$ cat config.mk
export PLATFORM = asap7
export DESIGN_NAME = det_event_window_counter
export DESIGN_NICKNAME = d
export VERILOG_FILES = /design/src/rtl/det_event_window_counter.sv
export SDC_FILE = /design/constraint.sdc
export NUM_CORES = 1
export LEC_CHECK = 0
export BUFFER_PORTS_ARGS = -buffer_cell BUFx2_ASAP7_75t_R
export CAP_MARGIN = 20
export CORE_MARGIN = 1.2
export CORE_UTILIZATION = 25
export CORNER = TC
export DETAILED_ROUTE_END_ITERATION = 7
export PLACE_DENSITY = 0.44
export SLEW_MARGIN = 20
export SYNTH_ARGS = -nofsm -noshare
export SYNTH_HDL_FRONTEND = slang
export SYNTH_SLANG_ARGS = --single-unit
$ cat constraint.sdc
# times in ps, capacitances in fF
create_clock -name clk -period 520 [get_ports clk]
set_input_delay 104 -clock clk [delete_from_list [all_inputs] [get_ports clk]]
set_output_delay 104 -clock clk [all_outputs]
set_load 2 [all_outputs]
$ cat src/rtl/det_event_window_counter.sv
// Counts detector pulses over back-to-back windows of WINDOW enabled cycles and
// latches count/alarm/saturation at each close. Optional macro: DET_ALARM_STICKY_EN.
module det_event_window_counter #(
  parameter int CNT_W  = 8,
  parameter int WINDOW = 16,
  parameter int THRESH = 4
) (
  input  logic             clk,
  input  logic             rst,
  input  logic             en,
  input  logic             det_in,
  input  logic             clear,
  output logic [CNT_W-1:0] win_count,
  output logic             win_done,
  output logic             alarm,
  output logic             sat
);

  localparam int                TICK_W    = $clog2(WINDOW);
  localparam logic [TICK_W-1:0] TICK_LAST = TICK_W'(WINDOW - 1);
  localparam logic [CNT_W-1:0]  CNT_MAX   = {CNT_W{1'b1}};
  localparam logic [CNT_W-1:0]  THRESH_C  = CNT_W'(THRESH);

  typedef enum logic {
    RUN   = 1'b0,
    PAUSE = 1'b1
  } mode_t;

  function automatic logic [CNT_W-1:0] sat_inc(input logic [CNT_W-1:0] v, input logic inc);
    if (inc && (v != CNT_MAX)) begin
      return v + CNT_W'(1);
    end else begin
      return v;
    end
  endfunction

  mode_t             mode_s;
  logic [TICK_W-1:0] tick_r, tick_n;
  logic [CNT_W-1:0]  acc_r, acc_n;
  logic [CNT_W-1:0]  win_count_r, win_count_n;
  logic              win_done_r, win_done_n;
  logic              alarm_r, alarm_n;
  logic              sat_r, sat_n;
  logic [CNT_W-1:0]  final_s;
  logic              alarm_hit_s;

  // Mode follows en every cycle; no history is needed to decide it.
  always_comb begin
    if (en) begin
      mode_s = RUN;
    end else begin
      mode_s = PAUSE;
    end
  end

  // Next-state for window progress, accumulation and close-time latching.
  always_comb begin
    tick_n      = tick_r;
    acc_n       = acc_r;
    win_count_n = win_count_r;
    win_done_n  = 1'b0;
    alarm_n     = alarm_r;
    sat_n       = sat_r;
    final_s     = sat_inc(acc_r, det_in);
    alarm_hit_s = (final_s >= THRESH_C);
    if (clear) begin
      tick_n  = '0;
      acc_n   = '0;
      alarm_n = 1'b0;
    end else begin
      case (mode_s)
        RUN: begin
          if (tick_r == TICK_LAST) begin
            // The closing cycle's det_in belongs to the window being closed.
            win_count_n = final_s;
            sat_n       = (final_s == CNT_MAX);
            win_done_n  = 1'b1;
            tick_n      = '0;
            acc_n       = '0;
`ifdef DET_ALARM_STICKY_EN
            alarm_n     = alarm_r | alarm_hit_s;
`else
            alarm_n     = alarm_hit_s;
`endif
          end else begin
            tick_n = tick_r + TICK_W'(1);
            acc_n  = final_s;
          end
        end
        PAUSE: begin
          win_done_n = 1'b0;
        end
        default: begin
          win_done_n = 1'b0;
        end
      endcase
    end
  end

  // State and output registers; synchronous reset wins over everything.
  always_ff @(posedge clk) begin
    if (rst) begin
      tick_r      <= '0;
      acc_r       <= '0;
      win_count_r <= '0;
      win_done_r  <= 1'b0;
      alarm_r     <= 1'b0;
      sat_r       <= 1'b0;
    end else begin
      tick_r      <= tick_n;
      acc_r       <= acc_n;
      win_count_r <= win_count_n;
      win_done_r  <= win_done_n;
      alarm_r     <= alarm_n;
      sat_r       <= sat_n;
    end
  end

  assign win_count = win_count_r;
  assign win_done  = win_done_r;
  assign alarm     = alarm_r;
  assign sat       = sat_r;

endmodule
==> metrics <==
slowest CP cell=DFFHQNx1; dpl hpwl=about 270 um; RSZ-0062 raised after global routing=false; htree depth=1; clock buffer depth=2; Crit. End Element=flip-flop; vias in the first global route=around 1200; Clk Latency, worst-skew pair=roughly 51 ps; outcome=completed; die area=roughly 120 um^2; Max Clock Freq=~3.3 GHz; critical path startpoint category=flip-flop; Hold Violations, Final=0; chip width=about 11 um; most common cell after layout, fill and taps aside=INVx1; Seq pwr share=59.0%; post-synthesis sequential area ratio=between 30% and 40%; antenna cells=0; WP data required=~580 ps; total wire length=around 360 um; clock network power share=approximately 35%; post-CTS sizing=0; Most common cell on crit path=OR5x1; switching part of the total=between 20% and 30%; Initial Util=25.93%; Mapped Cells=150; Worst Tran Pin Value=between 90 and 100 ps; Via Count=approximately 1400; WP buf/inv=0; CP Cell Sequence=OR4x1 > OR5x1 > OA21x2 > OR5x1 > OA31x2; row cnt=31; ANT nets after route=0; global placement routability congestion=about 0.50; Int Power=just under 70 uW; core area=roughly 70 um^2; CP max FO=8; critical path class=reg -> reg; Starting DRT DRC Count=51; DIE HEIGHT=between 10 and 15 um; combinational fraction of design power=under 10%; P&R area growth vs syn=14.72%; syn nets=~160; CTS tree=built; wire length on M2=between 150 and 200 um; Reg clk slew, reported paths=slightly above 40 ps; asr flop ratio synth=0%; Layout Skew=a little under 5 ps; setup tns final=0 ps; register bit count reported by yosys=23; via density per instance=6.098; fin nets=about 170; Worst path top cell family by delay=simple AND/OR/NAND/NOR gates; post-DR wirelength/cell=about 1.6 um; worst ir drop on vdd=between 1000 and 1500 uV; crit-path max cell delay=roughly 85 ps; Overflow after GRT=0; Worst Path Arrival=between 300 and 400 ps; Hold Crit Class=reg -> reg; fraction of layout cells with a size suffix above 1=a little over a third; Max-Cap Viols=0; Yosys cell types=28; Slew Viols, Final=0; cts hold-fix bufs=0; Synth Flop Type=DFFHQNx1; Clock Sink Count=23; FF/Latch Area=between 6 and 7 um^2; post-layout min period=303.4 ps; Cell Area, Synth=around 19 um^2; Leak=around 0.019 uW; Mean Syn Cell Area=0.1234 um^2; first-pass GRT wire length=roughly 600 um; sw power=21.05 uW; DR WL M3=161 um; drt pass-1 iters=2; # setup viols final=0; TritonCTS buffer count=3; multi-input logic area=between 10 and 15 um^2; Final Cycle Share=58.35%; Slew headroom=a little under three quarters; Root Driver=BUFx2; drt drc=0; commonest non-fill, non-tap cells in the layout=26 x INVx1, 23 x DFFHQNx1, 18 x BUFx2; Max Used Layer=M5; Fill cells=340; Ys Warns=1; setup repair bufs after CTS=0; Design Power=about 89 uW; Port Buffer Count=15; routed wl M4=34 um; Total GRT Usage=about 3.7%; pin count of the biggest net entering global routing=15; Cell Pwr Density=between 4000 and 5000 mW/mm^2; IO Count=16
[power by group through the flow]
| stage | sequential, uW | combinational, uW | clock, uW |
|---|---|---|---|
| 2_1_floorplan | 54.8 | 3.93 | 0 |
| 3_3_place_gp | 54.9 | 4.93 | 0 |
| 3_5_place_dp | 54.9 | 4.99 | 0 |
| 4_1_cts | 52.5 | 4.99 | 31.8 |
| 5_1_grt | 52.5 | 5.33 | 33.2 |
| 6_report | 52.5 | 5.00 | 31.4 |
[cell families after synthesis]
kind of cell | Yosys count | synth area share, %
DFF | 23 | 36.22
AOI/OAI and AO/OA | 44 | 27.72
xor gates and xnor gates | 1 | 0.8661
buffers and inverters | 32 | 9.370
and+or+nand+nor | 50 | 25.83
[final timing paths]
check / start / slack, ps / endpoint / cells after the start
min reg2reg: tick_r[1] / 69 / tick_r[1] / 2
max: acc_r[1] / 217 / alarm / 5
min: tick_r[1] / 69 / tick_r[1] / 2
max reg2reg: acc_r[1] / 217 / alarm / 5
[sequential cells by signal (all words and copies together) (netlist names)]
register and cells:
acc_r 8, alarm 1, sat 1, tick_r 4, win_count 8, win_done 1
[tightest hold or removal path, delay by kind of cell (launching register included)]
| kind | cells | cell delay (ps) |
|---|---|---|
| compound gates | 1 | 10 |
| flops | 1 | 63 |
| simple gates | 1 | 17 |
[through the flow]
stage | cells | setup WS, ps | instance area (um^2) | hold slack [ps] | util [%]
floorplan | 150 | 220.5 | 18.52 | 67.40 | -
CTS | 225 | 218.4 | 21.24 | 68.91 | 29.75
global placement | 221 | 175.0 | 20.82 | 68.79 | 29.15
global route | 225 | 209.7 | 21.24 | 73.89 | 29.75
detailed placement | 221 | 168.1 | 20.82 | 70.45 | 29.15
finish | 225 | 216.6 | 21.24 | 69.45 | 29.75
[Yosys cell counts (4+ instances only)]
library cell,n,area (um^2)
OA211x2,9,1.050
AO21x1,6,0.5249
AO22x1,7,0.9185
AND2x2,11,0.9623
OAI21x1,6,0.6998
AND3x1,5,0.4374
INVx1,26,1.137
OA21x2,9,0.9185
OR3x1,4,0.3499
NOR2x1,8,0.6998
AOI21x1,4,0.4666
DFFHQNx1,23,6.707
OR2x2,5,0.4374
[per-layer routing]
layer	vias up	track usage (%)
M2	742	9.176
M6	0	0
M3	76	6.561
M1	548	-
M5	0	1.226
M7	-	0
M4	6	1.348
[final cells by class]
class	instances	share of cell area, %
clock buffer	4	1.990
inverter	26	5.353
multi-input combinational	95	47.43
sequential	23	31.57
tap	62	8.511
timing repair buffer	15	5.148
Note: power is estimated with default switching activity, not from simulation.
